**src/rtl/qpsk_wave_synth.sv**
```systemverilog
// QPSK carrier synthesis: holds a 4-bit phase code (x22.5 deg) for SPS samples and emits
// signed sine samples indexed by a free-running 16-step reference counter plus that phase.
module qpsk_wave_synth #(
  parameter int SPS = 16
) (
  input  logic              clk,
  input  logic              rst,
  input  logic [3:0]        phase_code,
  input  logic              phase_valid,
  output logic              phase_ready,
  output logic signed [7:0] sample_out,
  output logic              sample_valid,
  output logic              symbol_start,
  output logic              underrun,
  output logic              dbg_state_o
);

  typedef enum logic {
    IDLE = 1'b0,
    RUN  = 1'b1
  } state_t;

  localparam logic [7:0] LAST_CNT = 8'(SPS - 1);

  state_t            state_q;
  logic [3:0]        carrier_idx_q;
  logic [3:0]        held_phase_q;
  logic [7:0]        sym_cnt_q;
  logic signed [7:0] sample_out_q;
  logic              sample_valid_q;
  logic              symbol_start_q;
  logic              underrun_q;

  logic              transfer;
  logic [3:0]        phase_d;
  logic [3:0]        lut_idx_d;
  logic signed [7:0] sample_d;

  function automatic logic signed [7:0] sine_lut(input logic [3:0] k);
    logic signed [7:0] v;
    case (k)
      4'd0:    v = 8'sd0;
      4'd1:    v = 8'sd49;
      4'd2:    v = 8'sd90;
      4'd3:    v = 8'sd117;
      4'd4:    v = 8'sd127;
      4'd5:    v = 8'sd117;
      4'd6:    v = 8'sd90;
      4'd7:    v = 8'sd49;
      4'd8:    v = 8'sd0;
      4'd9:    v = -8'sd49;
      4'd10:   v = -8'sd90;
      4'd11:   v = -8'sd117;
      4'd12:   v = -8'sd127;
      4'd13:   v = -8'sd117;
      4'd14:   v = -8'sd90;
      default: v = -8'sd49;
    endcase
    return v;
  endfunction

  // Handshake: a code transfers on any edge where phase_valid && phase_ready. phase_ready
  // depends only on rst, state and sym_cnt (never on phase_valid); phase_code is ignored
  // on edges without a transfer.
  always_comb begin
    phase_ready = 1'b0;
    if (!rst || state_q == IDLE || sym_cnt_q == LAST_CNT) phase_ready = 1'b1;
  end

  // A newly accepted code drives the sample on the same edge it is accepted.
  always_comb begin
    transfer  = rst && phase_valid && phase_ready;
    phase_d   = transfer ? phase_code : held_phase_q;
    lut_idx_d = carrier_idx_q + phase_d;
    sample_d  = sine_lut(lut_idx_d);
  end

  always_ff @(posedge clk) begin
    if (!rst) begin
      state_q        <= IDLE;
      carrier_idx_q  <= 4'd0;
      held_phase_q   <= 4'd0;
      sym_cnt_q      <= 8'd0;
      sample_out_q   <= 8'sd0;
      sample_valid_q <= 1'b0;
      symbol_start_q <= 1'b0;
      underrun_q     <= 1'b0;
    end else begin
      carrier_idx_q  <= carrier_idx_q + 4'd1;
      symbol_start_q <= 1'b0;
      underrun_q     <= 1'b0;
      case (state_q)
        IDLE: begin
          sample_out_q   <= 8'sd0;
          sample_valid_q <= 1'b0;
          if (transfer) begin
            state_q        <= RUN;
            held_phase_q   <= phase_code;
            sym_cnt_q      <= 8'd0;
            sample_out_q   <= sample_d;
            sample_valid_q <= 1'b1;
            symbol_start_q <= 1'b1;
          end
        end
        default: begin
          if (sym_cnt_q != LAST_CNT) begin
            sym_cnt_q      <= sym_cnt_q + 8'd1;
            sample_out_q   <= sample_d;
            sample_valid_q <= 1'b1;
          end else if (transfer) begin
            held_phase_q   <= phase_code;
            sym_cnt_q      <= 8'd0;
            sample_out_q   <= sample_d;
            sample_valid_q <= 1'b1;
            symbol_start_q <= 1'b1;
          end else begin
            state_q        <= IDLE;
            sym_cnt_q      <= 8'd0;
            sample_out_q   <= 8'sd0;
            sample_valid_q <= 1'b0;
            underrun_q     <= 1'b1;
          end
        end
      endcase
    end
  end

  assign sample_out   = sample_out_q;
  assign sample_valid = sample_valid_q;
  assign symbol_start = symbol_start_q;
  assign underrun     = underrun_q;
  assign dbg_state_o  = state_q;

endmodule

```
**config.mk**
```make
export PLATFORM = ihp-sg13g2
export DESIGN_NAME = qpsk_wave_synth
export DESIGN_NICKNAME = d
export VERILOG_FILES = /design/src/rtl/qpsk_wave_synth.sv
export SDC_FILE = /design/constraint.sdc
export NUM_CORES = 1
export LEC_CHECK = 0
export BUFFER_PORTS_ARGS = -buffer_cell sg13g2_buf_4
export CORE_UTILIZATION = 35
export DETAILED_ROUTE_END_ITERATION = 6
export PLACE_DENSITY = 0.61
export SETUP_SLACK_MARGIN = 0.1
export SLEW_MARGIN = 10
export SYNTH_ARGS = -nofsm -noshare
export SYNTH_HDL_FRONTEND = slang
export SYNTH_SLANG_ARGS = --single-unit
```
**constraint.sdc**
```tcl
create_clock -name clk -period 4 [get_ports clk]
set_input_delay 0.2 -clock clk [delete_from_list [all_inputs] [get_ports clk]]
set_output_delay 0.2 -clock clk [all_outputs]
set_load 0.005 [all_outputs]
```
==> Word level (Yosys, flattened, before mapping) <==
Memories as Yosys holds them, arrays and structs flattened.
Index checks and enable logic that the tools add are counted.
{ "word_totals": {"elab_cells": 39, "output_inout_bits": 13, "latchBits": 0, "romBits": 128, "in_bits": 7, "ramBits": 0, "mem_count": 1, "register_bits": 27} }
{ "op_classes": {"n_div": 0, "reduce_logical": 7, "magnitude_cmp": 0, "n_mul": 0, "n_eq_ne": 3, "n_addsub": 3, "n_bitwise": 2, "mux": 16, "shifts": 0} }
{ "mem_list": {"columns": ["name", "depth", "width", "read_ports", "rd_clocked_by_memory_dff", "wr", "line", "text"], "rows": [
  ["(no name shown)", 16, 8, 1, 0, 0, "41", "case (k)"]
]} }
{ "op_table": {"columns": ["operator", "n"], "rows": [
  ["2-to-1 mux 8 bit", 6],
  ["2-to-1 mux 4 bit", 3],
  ["adder 8 x 1 -> 8 bit (second input constant)", 1],
  ["equality test 8 x 4 -> 1 bit (second input constant)", 1],
  ["!= test 8 x 4 -> 1 bit (second input constant)", 1],
  ["2-to-1 mux 1 bit", 7],
  ["adder 4 x 1 -> 4 bit (second input constant)", 1],
  ["adder 4 bit", 1],
  ["OR reduction 3 bit", 1],
  ["logical AND 1 bit", 2],
  ["logical OR 1 bit", 2],
  ["!= test 2 bit (second input constant)", 1],
  ["inverter 1 bit", 2],
  ["nonzero test 2 bit", 1],
  ["logical NOT 1 bit", 1]
]} }

==> Depth between registers and ports, before layout <==
Gate-level depths: netlist of the first run.
An unclocked memory read counts as a cell.
{ "depth": {"word_depth": 11, "ltp_mapped": 12, "ltp_nobuf": 11} }

==> Worst setup path after synthesis of the first run <==
Ideal clock, no wire load.
{ "synth_timing": {"kind": "register -> register", "from": "register sym_cnt_q[4]", "to": "register sample_out_q[2] (netlist: sample_out[2])", "required_time_ps": 3875, "period_less_slack_ps": 1963, "path_stages_with_launch": 12, "arrival_ps": 1838, "path_slack_ps": 2037, "path_buffers": 1, "setup_ps": 125, "path_cell_list": "dfrbpq_1 or4_1 o21ai_1 a221oi_1 buf_4 o21ai_1 a21oi_1 a221oi_1 or2_1 o21ai_1 a221oi_1 a21oi_1"} }
{ "synth_between": {"elab_chain_len": 10, "elab_cells_between_ends": 11, "cone_classes": "add/sub (1); eq/ne (2); mux (5); reduce/logical (2); memory (1)"} }
{ "synth_rtl": {"columns": ["item", "line", "text"], "rows": [
  ["start, declared", "28", "logic [7:0] sym_cnt_q;"],
  ["start signal, assigned", "107", "sym_cnt_q <= sym_cnt_q + 8'd1;"],
  ["equality test 8 x 4 -> 1 bit", "67", "if (!rst || state_q == IDLE || sym_cnt_q == LAST_CNT) phase_ready = 1'b1;"],
  ["logical OR 1 bit", "67", null],
  ["2-to-1 mux 1 bit", "67", null],
  ["logical AND 1 bit", "72", "transfer = rst && phase_valid && phase_ready;"],
  ["2-to-1 mux 4 bit", null, null],
  ["adder 4 bit", "74", "lut_idx_d = carrier_idx_q + phase_d;"],
  ["memory (16 x 8 bit)", null, null],
  ["2-to-1 mux 8 bit", "96, 110", null],
  ["2-to-1 mux 8 bit", "106", "if (sym_cnt_q != LAST_CNT) begin"],
  ["2-to-1 mux 8 bit (*)", "92", "case (state_q)"],
  ["end signal, assigned", "100", "sample_out_q <= sample_d;"],
  ["end signal, assigned", "108", "sample_out_q <= sample_d;"],
  ["end signal, assigned", "113", "sample_out_q <= sample_d;"],
  ["end, declared", "29", "logic signed [7:0] sample_out_q;"]
]} }
Every way passes the cells marked *; elsewhere a longest branch is shown, timed or not.
A chain may end at the register's enable or synchronous reset.

==> Worst setup path in the final report of the first run <==
{ "layout_timing": {"from": "register sym_cnt_q[0]", "to": "register sample_out_q[2] (netlist: sample_out[2])"} }
Same word-level chain as after synthesis.

==> results of run 1 <==
-- worst paths after layout --
kind	from	endpoint	slack, ns	cells after the start
setup / recovery	sym_cnt_q[0]	sample_out[2]	1.47	10
hold / removal	phase_valid	underrun	0.16	2
setup reg to reg	sym_cnt_q[0]	sample_out[2]	1.47	10
hold reg to reg	held_phase_q[3]	held_phase_q[3]	0.33	2
-- cells in the mapped netlist --
library cell,count
xnor2_1,9
or3_1,1
nand2_2,2
inv_2,2
xor2_1,3
a21oi_1,24
buf_4,2
nand2b_1,1
or2_1,2
nor3_1,4
tiehi,1
mux2_2,2
and4_1,1
buf_8,1
inv_1,6
o21ai_1,15
or3_2,1
buf_2,1
nand2_1,17
nor4_1,3
nand3b_1,1
buf_1,3
a221oi_1,7
nand3_1,7
dfrbpq_1,27
a21o_1,2
nor2b_1,6
or4_1,1
and2_1,10
nor4_2,1
mux2_1,3
a22oi_1,3
nand4_1,5
and3_1,4
nor2_1,23
-- registers in the layout, indices dropped and copies added, names as in the netlist --
| signal | flops |
|---|---|
| sym_cnt_q | 8 |
| held_phase_q | 4 |
| underrun | 1 |
| symbol_start | 1 |
| sample_valid | 1 |
| carrier_idx_q | 4 |
| sample_out | 8 |
-- critical path, stage by stage, from the launching register on --
cell      delay (ns)
dfrbpq_1        0.26
and4_1          0.29
nand2_2         0.13
a221oi_1        0.46
o21ai_1         0.31
a21o_1          0.16
a221oi_1        0.19
nor2_1          0.10
o21ai_1         0.26
a221oi_1        0.16
a21oi_1         0.10
-- logic make-up after synthesis --
family          synth area share, %
compound gates                 16.8
simple gates                   26.6
buf+inv                        4.28
mux                            3.09
other cells                   0.238
xor+xnor                       5.70
flops                          43.3
-- power by group through the flow --
| stage | logic [W] | registers, W | clock network, W |
|---|---|---|---|
| floorplan | 0.0000655 | 0.000394 | 0 |
| global placement | 0.0000957 | 0.000396 | 0 |
| detailed placement | 0.0000948 | 0.000396 | 0 |
| CTS | 0.0000952 | 0.000390 | 0.000110 |
| global route | 0.000107 | 0.000391 | 0.000120 |
| finish | 0.0000957 | 0.000390 | 0.000105 |
-- metal layers --
layer / vias to the layer above / part of all wire, % / routed length [µm] / global-route usage, %
Metal1: 802 / - / - / -
Metal2: 645 / 50 / 2540 / 11.0
Metal3: 22 / 49 / 2490 / 7.55
Metal4: 0 / 1.8 / 93 / 0
Metal5: - / 0 / 0 / 0
-- stage by stage --
step                      cells  power (W)  cell area, µm²
final                       250   0.000591            3550
after global routing        250   0.000617            3550
after CTS                   250   0.000596            3550
after detailed placement    244   0.000490            3470
after global placement      244   0.000491            3470
after floorplan             227   0.000460            3240
-- cell type report --
type                    count  area [µm²]
clock buffers               5        72.6
clock inverters             1        5.44
fillers                   540        4900
inverters                   8        47.2
multi-input cells         158        1590
flip-flops and latches     27        1320
tie cells                  27         196
repair buffers             24         312
==> run summary, run 1 <==
Status = finished clean
Commonest cells after routing, fill and taps aside = 27 x dfrbpq_1, 27 x tiehi, 24 x a21oi_1, 24 x buf_4, 23 x nor2_1
Share of layout cells above drive strength 1 = 12.8%
Clk pwr share = 17.7%
Critical Path RT = 4.08 ns
Antenna violations before repair = 0
First-pass GRT wire length = 8340 µm
Postcts setup bufs = 0
Switching power total = 0.000118 W
CTS clock-pin slew for the worst setup and hold paths = 0.05 ns
Syn_area_per_cell = 15.2 µm²
HP Class = in2reg
Combinational group share of total power = 16.2%
Vias in the first global route = 1464
Ys Warns = 1
Cell row count = 24
P&R area growth vs syn = 16.2%
1st-pass router iterations = 4
Remaining antenna violation count after routing = 0
Post-Syn Area = 3060 µm²
Clk buf depth = 2
Tmin final = 2.53 ns
Max-fanout violation count = 0
Hold Buf Count CTS = 0
Clk sinks = 27
Post-synth top area cell = dfrbpq_1
Share of the synthesized area in the top cell type = 43.3%
Worst-Skew Late Latency = 0.20 ns
Max cap viols = 0
Core area = 8450 µm²
Fin crit share = 63.3%
Grt total ovfl = 0
Clk Tree Root Cell = buf_4
TritonCTS Buffers = 5
RSZ-0062 raised after global routing = false
Number of port buffers = 19
Htree depth = 2
Die Wd = 128 µm
Fin Setup TNS = 0 ns
CTS tree = built
Post-synthesis sequential area ratio = 43.3%
Peak VDD IR = 0.00155 V
Fin Hold WS = 0.161 ns
DRC viols = 0
Power per cell area = 166 nW/µm²
Crit Path Category = reg2reg
Synth area leaders = dfrbpq_1 43%, a21oi_1 7.1%, nor2_1 5.5%, o21ai_1 4.5%, xnor2_1 4.3%
Final Hold Fails = 0
Switch share = 20.0%
Initial DRC count = 64
Largest net degree at the start of global routing = 9
Relative slew slack = 79.9%
Yosys reg bits = 27
Startpoint types = flop
Vias per inst = 5.88
DP Worst Slack = 1.54 ns
Syn Inst Count = 201
Drt total wl = 5120 µm
Finished Core Util = 42.0%
Nets = 258
Leak = 320 nW
Final setup viols = 0
Slew @ Worst Pin = 0.503 ns
Die Y = 128 µm
Yosys cell types = 35
Placer congestion estimate = 0.452
Post-cts sizing count = 0
Wire per inst = 20.5 µm
Global Route Usage Sum = 4.53%
Die area = 16500 µm²
Pint = 0.000472 W
# diodes = 0
Ports = 20
Setup crit end kind = flop
Final slew viol count = 0
FMAX = 395 MHz
Register share of total power = 66.1%
Initial Util = 36.2%
# Taps = 0
Largest fanout on the critical path = 8
Setup WS post-layout = 1.47 ns
Vias = 1469
Crit path DAT = 2.61 ns
Post-DP HPWL = 3880 µm
Layout Skew = 0.00617 ns
(Power assumes the default switching activity.)
==> inputs of run 2 (changes only) <==
--- a/config.mk
+++ b/config.mk
@@ -5,10 +5,11 @@
 export SDC_FILE = /design/constraint.sdc
 export NUM_CORES = 1
 export LEC_CHECK = 0
+export ABC_AREA = 1
 export BUFFER_PORTS_ARGS = -buffer_cell sg13g2_buf_4
 export CORE_UTILIZATION = 35
 export DETAILED_ROUTE_END_ITERATION = 6
-export PLACE_DENSITY = 0.61
+export PLACE_DENSITY = 0.63
 export SETUP_SLACK_MARGIN = 0.1
 export SLEW_MARGIN = 10
 export SYNTH_ARGS = -nofsm -noshare
==> constraint.sdc (replaced) <==
create_clock -name clk -period 2.2 [get_ports clk]
set_input_delay 0.11 -clock clk [delete_from_list [all_inputs] [get_ports clk]]
set_output_delay 0.11 -clock clk [all_outputs]
set_load 0.005 [all_outputs]
==> run 2 against run 1 <==
Clock-buffer cell count stayed put. Critical endpoint is now sample_out[3]. Non-clock buffer count is 2 lower. Synthesized cell count is 11% lower.
==> run summary, run 2 <==
# Taps = 0 (unchanged)
DRC viols = 0 (unchanged)
DP Area = 3060 µm² (-12%)
Clk Tree Root Cell = buf_4
Fin Setup TNS = 0 ns (unchanged)
Grt total ovfl = 0 (unchanged)
Core area = 7110 µm² (-16%)
Number of port buffers = 19 (unchanged)
Final slew viol count = 0 (unchanged)
Hold path depth = 2 (unchanged)
Max cap viols = 0 (unchanged)
Largest family of logic cells by synthesized area = simple AND/OR/NAND/NOR gates
Crit path DAT = 1.84 ns (-0.77 ns)
FF-to-FF setup slack = 0.42 ns (-1.05 ns)
Max-fanout violation count = 0 (unchanged)
Htree depth = 2 (unchanged)
1st-pass router iterations = 4 (unchanged)
Clk buf depth = 2 (unchanged)
Yosys reg bits = 27 (unchanged)
FMAX = 562 MHz (+42%)
Postcts setup bufs = 0 (unchanged)
Vias in the first global route = 1189 (-19%)
Final Hold Fails = 0 (unchanged)
Commonest cells after routing, fill and taps aside = 29 x nor2_1, 28 x inv_1, 27 x dfrbpq_1, 27 x tiehi, 24 x buf_4
Syn_area_per_cell = 14.5 µm² (-4.5%)
R2R Path Start = sym_cnt_q[0]
End of the worst hold path = underrun
Clk sinks = 27 (unchanged)
# diodes = 0 (unchanged)
Peak VDD IR = 0.00368 V (+140%)
RSZ-0062 raised after global routing = false
Most numerous cell in the Yosys netlist = nor2_1
Share of the synthesized area in the top cell type = 50.9% (+7.6 points)
Status = finished clean
Post-synth top area cell = dfrbpq_1
Layout Skew = 0.00394 ns (-0.00223 ns)
Nets = 238 (-7.8%)
Leak = 256 nW (-20%)
CTS clock-pin slew for the worst setup and hold paths = 0.05 ns (about the same)
Post-synthesis simple-gate area fraction = 29.5% (+2.9 points)
Area taken by multi-input logic gates = 1080 µm² (-32%)
Worst r2r dst = sample_out[3]
Setup crit end kind = flop
Global Route Usage Sum = 3.95% (-0.58 points)
Crit Path Category = reg2reg
Initial Util = 36.6% (+0.40 points)
Antenna violations before repair = 0 (unchanged)
Hold path start = phase_valid
Placer congestion estimate = 0.438 (-3.1%)
CTS tree = built
TritonCTS Buffers = 5 (unchanged)
Hold Buf Count CTS = 0 (unchanged)
Slew @ Worst Pin = 0.277 ns (-0.226 ns)
Top_reg_cell synth = dfrbpq_1
First-pass GRT wire length = 6370 µm (-24%)
Post-synthesis mux area share = 0% (-3.1 points)
Power per cell area = 332 nW/µm² (+100%)
Initial DRC count = 43 (-33%)
Post-synthesis sequential area ratio = 50.9% (+7.6 points)
Largest fanout on the critical path = 8 (unchanged)
Largest net degree at the start of global routing = 9 (unchanged)
Die area = 14700 µm² (-11%)
Ranking of synthesized cells by instance count = 29 x nor2_1, 27 x dfrbpq_1, 27 x inv_1
Post-cts sizing count = 0 (unchanged)
Drt total wl = 3790 µm (-26%)
Cell row count = 22 (-8.3%)
# fillers = 462 (-14%)
Ys Warns = 1 (unchanged)
Critical Path RT = 2.26 ns (-1.82 ns)
Tmin final = 1.78 ns (-0.755 ns)
Die Y = 121 µm (-5.7%)
Yosys cell types = 27 (-23%)
HP Class = in2reg
Relative slew slack = 89.0% (+9.0 points)
Die Wd = 121 µm (-5.7%)
Synth area leaders = dfrbpq_1 51%, nor2_1 8.1%, nand2_1 5.9%, inv_1 5.7%, a21oi_1 3.5%
Post-synthesis xor/xnor area fraction = 2.79% (-2.9 points)
Vias per inst = 4.90 (-17%)
Ports = 20 (unchanged)
Startpoint types = flop
Vias = 1126 (-23%)
Fin crit share = 80.9% (+18 points)
Final setup viols = 0 (unchanged)
Fin Hold WS = 0.0525 ns (-0.108 ns)
Worst-Skew Late Latency = 0.19 ns (about the same)
Post-Syn Area = 2600 µm² (-15%)
Post-DP HPWL = 3110 µm (-20%)
Most common cell after layout, fill and taps aside = nor2_1
P&R area growth vs syn = 20.8%
Final Cell Area = 3140 µm² (-12%)
Share of layout cells above drive strength 1 = 17.0% (+4.2 points)
Remaining antenna violation count after routing = 0 (unchanged)
Sequential Area = 1320 µm² (unchanged)
Wire per inst = 16.5 µm (-20%)
Compound-cell area share of the yosys netlist = 9.35% (-7.4 points)
Syn Inst Count = 179 (-11%)
Reg2Reg Depth = 14 (+4)
[run 2: cell types whose count changed after synthesis, moves of 4 or more]
cell	change
nor2_1	+6
nand2_2	+6
and3_1	-4
xnor2_1	-6
nand2b_1	+5
inv_1	+21
a21oi_1	-14
o21ai_1	-7
and2_1	-9
nand2_1	+4
a221oi_1	-5
[run 2: how the worst max path moves through the flow]
stage	startpoint	to	slack, ns
2_1_floorplan	sym_cnt_q[0]	sample_out[2]	0.69
3_3_place_gp	sym_cnt_q[0]	sample_out[5]	0.50
3_5_place_dp	sym_cnt_q[0]	sample_out[3]	0.46
4_1_cts	sym_cnt_q[0]	sample_out[3]	0.44
5_1_grt	sym_cnt_q[0]	sample_out[3]	0.22
6_report	sym_cnt_q[0]	sample_out[3]	0.42
[run 2: area by class of cell]
class / count / share of cell area (%)
inverters: 29 / 5.14
flip-flops and latches: 27 / 42.1
clock buffers: 5 / 2.31
repair buffers: 22 / 9.48
tie cells: 27 / 6.24
multi-input cells: 119 / 34.5
clock inverters: 1 / 0.173
[run 2: cell families after synthesis]
group           after synthesis
other cells                   1
flops                        27
simple gates                 90
xor+xnor                      5
compound gates               24
buf+inv                      32
[run 2: power breakdown]
group          switching (W)  total, W  internal [W]
logic              0.0000831  0.000147     0.0000643
clock network      0.0000990  0.000185     0.0000854
registers         0.00000999  0.000710      0.000700
total               0.000192   0.00104      0.000850
[run 2: layer usage]
layer	global-route usage (%)	wire, µm	vias to the layer above
Metal2	9.83	2100	452
Metal3	6.36	1630	6
Metal4	0	54	0
Metal5	0	0	-
Metal1	-	-	668
[run 2: critical path, cell delays in order (launching register included)]
cell and delay, ns:
dfrbpq_1 0.23, nand2_2 0.09, nor3_2 0.13, nand2_2 0.08, nand2_2 0.06, nand2_2 0.12, nand2b_1 0.07, nand2_1 0.07
nor2_1 0.11, nor2b_1 0.08, xor2_1 0.21, inv_2 0.08, nand2_2 0.06, nand4_1 0.15, a21oi_1 0.10
[run 2: through the flow]
step	power, W	util (%)	setup WS [ns]	std cells
4_1_cts	0.00105	44.2	0.438	230
3_5_place_dp	0.000868	43.1	0.458	224
3_3_place_gp	0.000867	43.1	0.502	224
6_report	0.00104	44.2	0.421	230
2_1_floorplan	0.000815	-	0.686	205
5_1_grt	0.00109	44.2	0.222	230
